--- src/rtl/rom_ctrl_sweep_seq.sv ---
// rom_ctrl_sweep_seq: walks a scrambled ROM word by word and streams each word downstream.
// Build option ROM_CTRL_SWEEP_ADDR_CHECK_EN adds a redundant, cross-checked tweak-address counter.
module rom_ctrl_sweep_seq #(
   parameter  int Width       = 40,
   parameter  int Depth       = 16,
   parameter  int NumTopWords = 8,
   localparam int Aw          = $clog2(Depth)
) (
   input  logic             clk_i,
   input  logic             rst_ni,
   input  logic             start_i,
   output logic             rom_req_o,
   output logic [Aw-1:0]    rom_addr_o,
   output logic [Aw-1:0]    prince_addr_o,
   input  logic             rom_rvalid_i,
   input  logic [Width-1:0] rom_rdata_i,
   output logic             out_valid_o,
   input  logic             out_ready_i,
   output logic [Width-1:0] out_data_o,
   output logic             out_top_o,
   output logic             out_last_o,
   output logic             done_o,
   output logic             err_o
);

   localparam logic [Aw-1:0] TopStart = Aw'(Depth - NumTopWords);
   localparam logic [Aw-1:0] LastIdx  = Aw'(Depth - 1);

   typedef enum logic [2:0] {
      ST_IDLE  = 3'd0,
      ST_REQ   = 3'd1,
      ST_WAIT  = 3'd2,
      ST_OUT   = 3'd3,
      ST_DONE  = 3'd4,
      ST_ERROR = 3'd5
   } state_e;

   state_e           state_r;
   state_e           state_next_s;
   logic             addr_clr_s;
   logic             addr_inc_s;
   logic             capture_s;
   logic             fault_s;
   logic             addr_mismatch_s;
   logic             top_hit_s;
   logic             last_hit_s;

   logic             rom_req_r;
   logic             out_valid_r;
   logic             done_r;
   logic             err_r;
   logic [Width-1:0] data_r;
   logic             top_r;
   logic             last_r;
   logic [Aw-1:0]    rom_addr_r;

   assign top_hit_s  = (rom_addr_r >= TopStart);
   assign last_hit_s = (rom_addr_r == LastIdx);

`ifdef ROM_CTRL_SWEEP_ADDR_CHECK_EN
   logic [Aw-1:0]    prince_addr_r;

   assign addr_mismatch_s = (rom_addr_r != prince_addr_r);
   assign prince_addr_o   = prince_addr_r;

   // independent tweak-address counter, kept in lockstep with rom_addr_r
   always_ff @(posedge clk_i or negedge rst_ni) begin
      if (!rst_ni) begin
         prince_addr_r <= {Aw{1'b0}};
      end else if ((state_next_s == ST_ERROR) || addr_clr_s) begin
         prince_addr_r <= {Aw{1'b0}};
      end else if (addr_inc_s) begin
         prince_addr_r <= prince_addr_r + Aw'(1);
      end else begin
         prince_addr_r <= prince_addr_r;
      end
   end
`else
   assign addr_mismatch_s = 1'b0;
   assign prince_addr_o   = rom_addr_r;
`endif

   // next-state decode; a fault overrides every other action
   always_comb begin
      state_next_s = state_r;
      addr_clr_s   = 1'b0;
      addr_inc_s   = 1'b0;
      capture_s    = 1'b0;
      fault_s      = 1'b0;

      case (state_r)
         ST_IDLE, ST_DONE: begin
            if (start_i) begin
               state_next_s = ST_REQ;
               addr_clr_s   = 1'b1;
            end else begin
               state_next_s = state_r;
            end
         end
         ST_REQ: begin
            state_next_s = ST_WAIT;
         end
         ST_WAIT: begin
            if (rom_rvalid_i) begin
               state_next_s = ST_OUT;
               capture_s    = 1'b1;
            end else begin
               state_next_s = ST_WAIT;
            end
         end
         ST_OUT: begin
            if (out_ready_i && last_hit_s) begin
               state_next_s = ST_DONE;
            end else if (out_ready_i) begin
               state_next_s = ST_REQ;
               addr_inc_s   = 1'b1;
            end else begin
               state_next_s = ST_OUT;
            end
         end
         ST_ERROR: begin
            state_next_s = ST_ERROR;
         end
         default: begin
            state_next_s = ST_ERROR;
         end
      endcase

      // a response is legal only while one is outstanding
      if ((state_r != ST_WAIT) && rom_rvalid_i) begin
         fault_s = 1'b1;
      end else if (addr_mismatch_s) begin
         fault_s = 1'b1;
      end else begin
         fault_s = 1'b0;
      end

      if (fault_s) begin
         state_next_s = ST_ERROR;
         addr_clr_s   = 1'b0;
         addr_inc_s   = 1'b0;
         capture_s    = 1'b0;
      end else begin
         state_next_s = state_next_s;
      end
   end

   // state register and control outputs, registered from the next state
   always_ff @(posedge clk_i or negedge rst_ni) begin
      if (!rst_ni) begin
         state_r     <= ST_IDLE;
         rom_req_r   <= 1'b0;
         out_valid_r <= 1'b0;
         done_r      <= 1'b0;
         err_r       <= 1'b0;
      end else begin
         state_r     <= state_next_s;
         rom_req_r   <= (state_next_s == ST_REQ);
         out_valid_r <= (state_next_s == ST_OUT);
         done_r      <= (state_next_s == ST_DONE);
         err_r       <= (state_next_s == ST_ERROR);
      end
   end

   // read address counter
   always_ff @(posedge clk_i or negedge rst_ni) begin
      if (!rst_ni) begin
         rom_addr_r <= {Aw{1'b0}};
      end else if ((state_next_s == ST_ERROR) || addr_clr_s) begin
         rom_addr_r <= {Aw{1'b0}};
      end else if (addr_inc_s) begin
         rom_addr_r <= rom_addr_r + Aw'(1);
      end else begin
         rom_addr_r <= rom_addr_r;
      end
   end

   // output buffer: loaded on the response, held through back-pressure, wiped on error
   always_ff @(posedge clk_i or negedge rst_ni) begin
      if (!rst_ni) begin
         data_r <= {Width{1'b0}};
         top_r  <= 1'b0;
         last_r <= 1'b0;
      end else if (state_next_s == ST_ERROR) begin
         data_r <= {Width{1'b0}};
         top_r  <= 1'b0;
         last_r <= 1'b0;
      end else if (capture_s) begin
         data_r <= rom_rdata_i;
         top_r  <= top_hit_s;
         last_r <= last_hit_s;
      end else begin
         data_r <= data_r;
         top_r  <= top_r;
         last_r <= last_r;
      end
   end

   assign rom_req_o   = rom_req_r;
   assign rom_addr_o  = rom_addr_r;
   assign out_valid_o = out_valid_r;
   assign out_data_o  = data_r;
   assign out_top_o   = top_r;
   assign out_last_o  = last_r;
   assign done_o      = done_r;
   assign err_o       = err_r;

endmodule

--- config.mk ---
export PLATFORM = asap7
export DESIGN_NAME = rom_ctrl_sweep_seq
export DESIGN_NICKNAME = d
export VERILOG_FILES = /design/src/rtl/rom_ctrl_sweep_seq.sv
export SDC_FILE = /design/constraint.sdc
export NUM_CORES = 1
export LEC_CHECK = 0
export ABC_AREA = 1
export BUFFER_PORTS_ARGS = -buffer_cell BUFx2_ASAP7_75t_R
export CAP_MARGIN = 10
export CORE_MARGIN = 2.5
export CORE_UTILIZATION = 55
export CORNER = TC
export CTS_BUF_LIST = BUFx8_ASAP7_75t_R
export DETAILED_ROUTE_END_ITERATION = 16
export PLACE_DENSITY = 0.9
export SYNTH_ARGS = -nofsm -noshare
export SYNTH_HDL_FRONTEND = slang
export SYNTH_SLANG_ARGS = --single-unit
--- constraint.sdc ---
# times in ps, capacitances in fF
create_clock -name clk_i -period 300 [get_ports clk_i]
set_input_delay 15 -clock clk_i [delete_from_list [all_inputs] [get_ports clk_i]]
set_output_delay 15 -clock clk_i [all_outputs]
set_load 0.5 [all_outputs]
==> results of run 1 <==
## sequential cells by signal (all words and copies together) (netlist names)
register	flops
done_o	1
out_valid_o	1
rom_req_o	1
state_r	3
err_o	1
prince_addr_o	4
out_top_o	1
out_last_o	1
out_data_o	40
## area by class of cell
class | count | area (um^2) | area share [%]
flip-flops and latches | 53 | 20.1 | 35.8
clock inverters | 2 | 0.117 | 0.208
multi-input cells | 173 | 19.7 | 35.0
well taps | 64 | 1.87 | 3.33
inverters | 63 | 2.93 | 5.22
clock buffers | 6 | 1.05 | 1.87
tie cells | 53 | 2.32 | 4.13
repair buffers | 106 | 8.08 | 14.4
## worst paths after layout
kind	slack (ps)	endpoint	start	cells after the start
worst min register to register	65	prince_addr_o[3]	prince_addr_o[3]	1
max in group asynchronous	239	out_data_o[30]	rst_ni	1
min in group asynchronous	8	out_data_o[11]	rst_ni	1
worst max register to register	16	out_data_o[35]	state_r[1]	10
worst max-delay path	16	out_data_o[35]	state_r[1]	10
worst min-delay path	6	out_data_o[26]	rom_rdata_i[26]	4
## cells in the mapped netlist (2+ instances only)
master,number,share of area (%)
OAI21x1_ASAP7_75t_R,3,0.77
AND3x1_ASAP7_75t_R,2,0.39
AOI21x1_ASAP7_75t_R,10,2.6
NOR2x2_ASAP7_75t_R,46,15
BUFx2_ASAP7_75t_R,10,1.6
BUFx12f_ASAP7_75t_R,6,3.5
NAND2x1_ASAP7_75t_R,48,9.3
INVx2_ASAP7_75t_R,2,0.26
BUFx3_ASAP7_75t_R,2,0.39
AND2x2_ASAP7_75t_R,2,0.39
NOR2x1_ASAP7_75t_R,12,2.3
NAND3x1_ASAP7_75t_R,3,1.1
NAND3x2_ASAP7_75t_R,2,1.3
NAND2x2_ASAP7_75t_R,2,0.64
OA21x2_ASAP7_75t_R,41,9.2
DFFASRHQNx1_ASAP7_75t_R,53,44
INVx1_ASAP7_75t_R,59,5.7
## report_power, final
group          leakage, nW  internal [mW]  switching [mW]
registers             7.61          0.115      0.00000635
clock network         1.53         0.0702          0.0657
logic                 36.4        0.00782          0.0144
## logic make-up after synthesis
logic type / Yosys count / synth area share (%)
simple gates: 118 / 30.5
buf+inv: 82 / 12.2
compound gates: 55 / 12.9
flops: 53 / 44.3
other cells: 1 / 0.0965
## critical path, stage by stage (launching register included)
cell and delay, ps:
DFFASRHQNx1_ASAP7_75t_R 56, BUFx3_ASAP7_75t_R 34, INVx8_ASAP7_75t_R 11, NAND2x2_ASAP7_75t_R 15
NOR2x2_ASAP7_75t_R 17, NAND2x2_ASAP7_75t_R 21, INVx4_ASAP7_75t_R 11, NOR2x2_ASAP7_75t_R 18
NOR2x2_ASAP7_75t_R 18, BUFx3_ASAP7_75t_R 44, NOR2x2_ASAP7_75t_R 15
## metal layers
layer / routed length [um] / GRT usage [%] / up-vias
M5: 80 / 2.82 / 0
M2: 307 / 11.4 / 1577
M6: 0 / 0 / 0
M1: - / - / 1144
M3: 455 / 11.5 / 178
M4: 115 / 3.37 / 60
M7: 0 / 0 / -
==> implementation parameters, run 1 <==
Parameter                              Value

Layout
  Post-layout net count ... 500
  Final cell count without fillers ... 520
  Proportion of layout cells with a drive suffix above 1 ... 46.3%
  Layout Utilization ... 72.0%
  Commonest non-fill, non-tap cell in the layout ... BUFx2_ASAP7_75t_R
  Most frequent cells in the layout ... BUFx2_ASAP7_75t_R (98), INVx1_ASAP7_75t_R (60), DFFASRHQNx1_ASAP7_75t_R (53), TIEHIx1_ASAP7_75t_R (53), NAND2x1_ASAP7_75t_R (48)
  Design Area, Final ... 56.1 um^2
  Relative area change from synthesis to final layout ... 23.8%
  # fillers ... 394
  Number of antenna cells inserted ... 0

Yosys
  Post-synthesis register bit count ... 53
  Portion of the post-synthesis area used by sequential elements ... 44.3%
  Gate Count Post-Synth ... 309
  Netlist area before placement ... 45.3 um^2
  Ys flop type ... DFFASRHQNx1_ASAP7_75t_R
  Yosys warnings ... 1
  Synth unique cells ... 23
  Post-synthesis async set-or-reset flop share ... 100%
  Mean instance size in the synthesized netlist ... 0.147 um^2

CTS
  Number of buffers inserted by hold repair at cts ... 0
  CTS tree ... built
  Clock latency on the worst-skew pair ... 49 ps
  Level count of the clock H-tree ... 2
  Clock transition at path regs ... 19 ps
  Post-CTS resize count ... 0
  Clk sink count ... 53
  Root Driver ... BUFx8_ASAP7_75t_R
  Post-CTS setup buffers ... 0
  Maximum root-to-sink buffer count ... 2
  Cts bufs inserted ... 5

STA
  Highest clock rate ... 3520 MHz
  Normalized max-slew margin ... 24.0%
  Actual transition at the worst max-transition pin ... 243 ps
  Maximum clock skew at final layout ... 3.52 ps
  Final hold viol count ... 0
  Fin worst setup slack ... 16.1 ps
  Final clock period utilization by the worst path ... 94.6%
  Time the final worst path needs with I/O delays and setup ... 284 ps
  Slew Viols, Final ... 0
  Hold slack final ... 6.10 ps
  Setup violations, final ... 0
  Setup TNS Final ... 0 ps
  Unrepaired setup endpoints after global routing ... no

Power
  Power density normalized to cell area ... 4870 nW/um^2
  Leak ... 45.5 nW
  Overall power ... 0.274 mW
  VDD IR max ... 2.46 mV

Die
  FP Rows ... 32
  Floorplan die height ... 14.1 um
  Number of top-level design ports ... 99
  Core region area ... 77.9 um^2
  Effective utilization at floorplan ... 58.2%
  Horiz. Die Dim ... 14.1 um
  Die area ... 198 um^2

Global routing
  Global route total overflow ... 0
  Tot GR Track Use ... 5.91%
  Wire length of the first global-routing pass ... 1520 um
  Number of global-route vias before repair ... 2939
  Maximum number of pins on one net before global-route repair ... 63

Drt
  Average wire length per cell after detail routing ... 1.84 um
  Pre-Repair DR Iteration Count ... 3
  Total DRC errors in the routed layout ... 0
  DRT antenna net count ... 0
  Via count ... 2959
  Vias per Instance ... 5.69
  Total wire length after detailed routing ... 959 um
  Violation count after the first detailed-routing iteration ... 77

Placement
  HPWL after DPL ... 798 um
  Gpl congestion ... 0.534
  Worst slack after detailed placement ... 14.3 ps
  Post-placement cell area ... 55.0 um^2
  Inst Count DP ... 512
  Number of port buffers ... 98

Worst hold path
  Hold/Removal Path Class ... input port to flip-flop

Critical path
  Data required, critical path ... 330 ps
  Sort of element at the start of the critical path ... flip-flop
  Biggest fanout along the worst timing path ... 10
  Arrival time of data at the critical path endpoint ... 314 ps
  Critical setup path kind ... flip-flop to flip-flop
  Worst Setup End Kind ... flip-flop

Status
  Run status ... finished clean

Job
  Max-Cap Viols ... 0
Note: power is estimated with default switching activity, not from simulation.
==> run 2, diff against run 1 <==
==> constraint.sdc (replaced) <==
# times in ps, capacitances in fF
create_clock -name clk_i -period 300 [get_ports clk_i]
set_input_delay 60 -clock clk_i [delete_from_list [all_inputs] [get_ports clk_i]]
set_output_delay 60 -clock clk_i [all_outputs]
set_load 2 [all_outputs]
==> run 2 against run 1 <==
  * Worst hold slack improved by 16 ps
  * Clock power barely moved
  * Power barely moved
  * Largest cell class unchanged
  * Largest power group unchanged
==> implementation parameters, run 2 (synthesis gave the netlist of run 1 again) <==
Parameter                              Value

Status
  Run status ... finished clean

Critical path
  Worst reg2reg startpoint ... state_r[1]
  Register-to-Register Path Depth ... 10
  Biggest fanout along the worst timing path ... 10
  R2r endpoint ... out_data_o[35]
  Sort of element at the start of the critical path ... flip-flop
  Dominant cell type by count on the critical path ... NOR2x2_ASAP7_75t_R
  CP max stage delay ... 56 ps
  Cell breakdown of the critical path ... BUFx3, INVx8, NAND2x2, NOR2x2, NAND2x2, INVx4, NOR2x2, NOR2x2, BUFx3, NOR2x2
  Data required, critical path ... 331 ps
  Arrival time of data at the critical path endpoint ... 313 ps
  Critical setup path kind ... flip-flop to flip-flop
  Flop2flop setup slack ... 17 ps
  CP max stage cell ... DFFASRHQNx1_ASAP7_75t_R
  Worst Setup End Kind ... flip-flop

Power
  Overall power ... 0.274 mW
  VDD IR max ... 1.99 mV
  Power density normalized to cell area ... 4860 nW/um^2
  Leak ... 45.7 nW

Drt
  DRT antenna net count ... 0
  Via count ... 2896
  Detailed-routing wirelength on M2 ... 297 um
  Total wire length after detailed routing ... 945 um
  Average wire length per cell after detail routing ... 1.82 um
  Pre-Repair DR Iteration Count ... 4
  Vias per Instance ... 5.57
  Violation count after the first detailed-routing iteration ... 91
  Total DRC errors in the routed layout ... 0
  Wire length on M3 ... 445 um
  WL M4 ... 124 um

CTS
  Clock latency on the worst-skew pair ... 49 ps
  Number of buffers inserted by hold repair at cts ... 0
  Maximum root-to-sink buffer count ... 2
  CTS tree ... built
  Root Driver ... BUFx8_ASAP7_75t_R
  Post-CTS setup buffers ... 0
  Level count of the clock H-tree ... 2
  Post-CTS resize count ... 0
  Cts bufs inserted ... 5
  Clk sink count ... 53
  Clock transition at path regs ... 18 ps

STA
  Maximum clock skew at final layout ... 3.05 ps
  Highest clock rate ... 3540 MHz
  Final clock period utilization by the worst path ... 94.2%
  Setup TNS Final ... 0 ps
  Normalized max-slew margin ... 65.9%
  Unrepaired setup endpoints after global routing ... no
  Hold slack final ... 22.3 ps
  Time the final worst path needs with I/O delays and setup ... 283 ps
  Final hold viol count ... 0
  Setup violations, final ... 0
  Actual transition at the worst max-transition pin ... 109 ps
  Slew Viols, Final ... 0

Layout
  # fillers ... 397
  Most frequent cells in the layout ... BUFx2_ASAP7_75t_R (98), INVx1_ASAP7_75t_R (59), DFFASRHQNx1_ASAP7_75t_R (53), TIEHIx1_ASAP7_75t_R (53), NAND2x1_ASAP7_75t_R (48)
  Post-layout net count ... 501
  Layout Utilization ... 72.2%
  Relative area change from synthesis to final layout ... 24.1%
  Number of flip-flops in the largest register ... 40
  Final cell count without fillers ... 520
  Proportion of layout cells with a drive suffix above 1 ... 46.5%
  Number of antenna cells inserted ... 0
  Commonest non-fill, non-tap cell in the layout ... BUFx2_ASAP7_75t_R

Global routing
  Wire length of the first global-routing pass ... 1490 um
  Maximum number of pins on one net before global-route repair ... 63
  Global route total overflow ... 0
  Number of global-route vias before repair ... 2876
  Tot GR Track Use ... 5.88%

Placement
  Gpl congestion ... 0.537
  Number of port buffers ... 98
  Inst Count DP ... 513
  HPWL after DPL ... 802 um

Die
  Horiz. Die Dim ... 14.1 um
  Core region area ... 77.9 um^2
  Number of top-level design ports ... 99
  FP Rows ... 32
  Effective utilization at floorplan ... 58.2%
  Die area ... 198 um^2
  Floorplan die height ... 14.1 um

Worst hold path
  Hold/Removal Path Class ... input port to asynchronous set/reset pin

Job
  Max-Cap Viols ... 0
==> run 2: changes by cell type in the layout (fill, tap and decap cells not counted), sizes merged <==
| cell | delta |
|---|---|
| INV | -1 |
| BUF | +1 |
==> run 2: layer usage <==
layer	vias to the layer above	global-route usage [%]	share of wire, %
M7	-	0	0
M4	66	3.55	13
M1	1145	-	-
M2	1493	11.3	31
M3	190	11.3	47
M5	2	2.78	8.1
M6	0	0	0
==> run 2: worst max-delay path: cells and delay by family, from the launching register on <==
kind                   cells  cell delay, ps
buffers and inverters      4             101
and+or+nand+nor            6             103
DFF                        1              56
==> run 2: through the flow <==
stage	setup slack, ps	area (um^2)
floorplan	34.4	47.6
global route	6.94	56.2
detailed placement	13.8	55.1
CTS	17.5	56.2
global placement	23.6	55.1
finish	17.3	56.2
==> run 2: how the worst max path moves through the flow <==
stage                     startpoint  cells after the start              to  slack [ps]
after floorplan           state_r[1]                     10   out_data_o[0]          34
after global placement    state_r[1]                     10  out_data_o[37]          24
after detailed placement  state_r[1]                     10  out_data_o[35]          14
after CTS                 state_r[1]                     10  out_data_o[35]          17
after global routing      state_r[1]                     10   out_data_o[0]           7
final                     state_r[1]                     10  out_data_o[35]          17
==> run 2: final cells by class <==
type / instances / area, um^2 / area share [%]
tap: 64 / 1.87 / 3.32
inverter: 63 / 2.93 / 5.21
clock buffer: 6 / 1.05 / 1.87
clock inverter: 1 / 0.0875 / 0.156
multi-input combinational: 173 / 19.7 / 35.0
timing repair buffer: 107 / 8.22 / 14.6
tie: 53 / 2.32 / 4.12
sequential: 53 / 20.1 / 35.7
==> run 2: power by group <==
group | switching, mW | internal (mW)
clock network | 0.0655 | 0.0699
logic | 0.0144 | 0.00829
registers | 0.00000626 | 0.115
total | 0.0799 | 0.194
==> run 3, diff against run 2 <==
CORE_UTILIZATION = 54   (was 55)
PLACE_DENSITY = 0.89   (was 0.9)
==> run 3 against run 2 <==
  * Register-to-register slack got worse by 5 ps
  * Routed wire length fell by 3.8%
  * Via count barely moved
  * Fmax fell by 1.6%
  * Clock power fell by 7%
  * Die area rose by 1.2%
  * First-iteration DRC count fell by 1.1%
  * Sequential share of layout area did not move
  * Flip-flop and latch count did not move
  * Sequential power barely moved
  * Global-route usage fell by 0.39 points
  * Clock-buffer cell count fell by 1
==> implementation parameters, run 3 (synthesis gave the netlist of run 1 again) <==
Parameter                              Value

Layout
  Post-layout net count ... 500
  # fillers ... 420
  Number of antenna cells inserted ... 0
  Number of flip-flops in the largest register ... 40
  Commonest non-fill, non-tap cell in the layout ... BUFx2_ASAP7_75t_R
  Most frequent cells in the layout ... BUFx2_ASAP7_75t_R (98), INVx1_ASAP7_75t_R (61), DFFASRHQNx1_ASAP7_75t_R (53), TIEHIx1_ASAP7_75t_R (53), NAND2x1_ASAP7_75t_R (48)
  Relative area change from synthesis to final layout ... 24.1%
  Final cell count without fillers ... 522
  Proportion of layout cells with a drive suffix above 1 ... 46.1%

Placement
  Inst Count DP ... 513
  Number of port buffers ... 98
  Gpl congestion ... 0.522
  HPWL after DPL ... 760 um

Die
  Die area ... 201 um^2
  Horiz. Die Dim ... 14.2 um
  Number of top-level design ports ... 99
  FP Rows ... 33
  Effective utilization at floorplan ... 56.1%
  Floorplan die height ... 14.2 um
  Core region area ... 80.8 um^2

Drt
  Average wire length per cell after detail routing ... 1.74 um
  Vias per Instance ... 5.54
  Violation count after the first detailed-routing iteration ... 90
  Pre-Repair DR Iteration Count ... 3
  DRT antenna net count ... 0
  Total wire length after detailed routing ... 909 um
  Detailed-routing wirelength on M2 ... 318 um
  Total DRC errors in the routed layout ... 0
  Wire length on M3 ... 388 um
  WL M4 ... 121 um
  Via count ... 2894

STA
  Unrepaired setup endpoints after global routing ... no
  Time the final worst path needs with I/O delays and setup ... 287 ps
  Final hold viol count ... 0
  Slew Viols, Final ... 0
  Setup TNS Final ... 0 ps
  Setup violations, final ... 0
  Maximum clock skew at final layout ... 3.07 ps
  Normalized max-slew margin ... 66.2%
  Highest clock rate ... 3480 MHz
  Actual transition at the worst max-transition pin ... 108 ps
  Final clock period utilization by the worst path ... 95.8%

Global routing
  Global route total overflow ... 0
  Tot GR Track Use ... 5.49%
  Wire length of the first global-routing pass ... 1410 um
  Maximum number of pins on one net before global-route repair ... 49
  Number of global-route vias before repair ... 2792

Critical path
  Worst Setup End Kind ... flip-flop
  Sort of element at the start of the critical path ... flip-flop
  Data required, critical path ... 331 ps
  Register-to-Register Path Depth ... 8
  Worst reg2reg startpoint ... state_r[2]
  Critical setup path kind ... flip-flop to flip-flop
  Arrival time of data at the critical path endpoint ... 318 ps
  Biggest fanout along the worst timing path ... 21
  Flop2flop setup slack ... 13 ps
  Start point of the critical path ... state_r[2]

CTS
  Clock transition at path regs ... 19 ps
  CTS tree ... built
  Root Driver ... BUFx8_ASAP7_75t_R
  Level count of the clock H-tree ... 2
  Clk sink count ... 53
  Clock latency on the worst-skew pair ... 49 ps
  Cts bufs inserted ... 5
  Maximum root-to-sink buffer count ... 2

Power
  Overall power ... 0.263 mW
  Power density normalized to cell area ... 4680 nW/um^2
  Leak ... 45.8 nW
  VDD IR max ... 2.09 mV

Status
  Run status ... finished clean

Job
  Max-Cap Viols ... 0

Worst hold path
  Hold/Removal Path Class ... input port to asynchronous set/reset pin
## run 3: cell count changes in the layout (fill, tap and decap cells not counted), sizes merged
cell,delta
INV,+2
BUF,-2
## run 3: routing by layer
metal / vias up / track usage (%) / share of wire [%]
M7: - / 0 / 0
M6: 0 / 0 / 0
M5: 0 / 2.69 / 8.9
M4: 58 / 3.26 / 13
M3: 172 / 9.77 / 43
M2: 1520 / 11.5 / 35
M1: 1144 / - / -
## run 3: cell type report
| class | count | area, um^2 | share of cell area [%] |
|---|---|---|---|
| Clock buffer | 5 | 0.875 | 1.56 |
| Multi-Input combinational cell | 173 | 19.7 | 35.0 |
| Timing Repair Buffer | 106 | 8.25 | 14.7 |
| Inverter | 63 | 2.93 | 5.21 |
| Tap cell | 66 | 1.92 | 3.42 |
| Tie cell | 53 | 2.32 | 4.12 |
| Clock inverter | 3 | 0.175 | 0.311 |
| Sequential cell | 53 | 20.1 | 35.7 |
## run 3: through the flow
step / utilization, % / area (um^2) / setup slack, ps / hold WS (ps)
floorplan: - / 47.6 / 34.4 / 38.8
global placement: 68.1 / 55.0 / 13.9 / 63.5
detailed placement: 68.1 / 55.0 / 10.3 / 65.1
CTS: 69.4 / 56.1 / 13.6 / 24.6
global route: 69.6 / 56.2 / 5.49 / 23.0
finish: 69.6 / 56.2 / 12.7 / 21.1
## run 3: worst paths after layout
kind	to
max	out_data_o[24]
min	out_data_o[36]
max reg2reg	out_data_o[24]
min reg2reg	prince_addr_o[3]
max in group asynchronous	out_data_o[3]
min in group clk_i	state_r[1]
## run 3: worst max-delay path, cell delays in order, from the launching register on
cell                     delay [ps]
DFFASRHQNx1_ASAP7_75t_R          82
NAND2x2_ASAP7_75t_R              29
NOR2x2_ASAP7_75t_R               18
NAND2x2_ASAP7_75t_R              21
INVx4_ASAP7_75t_R                11
NOR2x2_ASAP7_75t_R               18
NOR2x2_ASAP7_75t_R               20
BUFx10_ASAP7_75t_R               36
NOR2x2_ASAP7_75t_R               16
## run 3: power by group
group	switching, mW	total [mW]	internal, mW
clock	0.0655	0.125	0.0600
sequential	0.00000747	0.115	0.115
combinational	0.0142	0.0225	0.00829
total	0.0797	0.263	0.184
## run 3: what timing repair did
| item | CTS | global route |
|---|---|---|
| gates resized for setup | 0 | 2 |
| setup buffers | 0 | 1 |
| hold buffers | 0 | 0 |
| endpoints found under the setup margin | 0 | 2 |
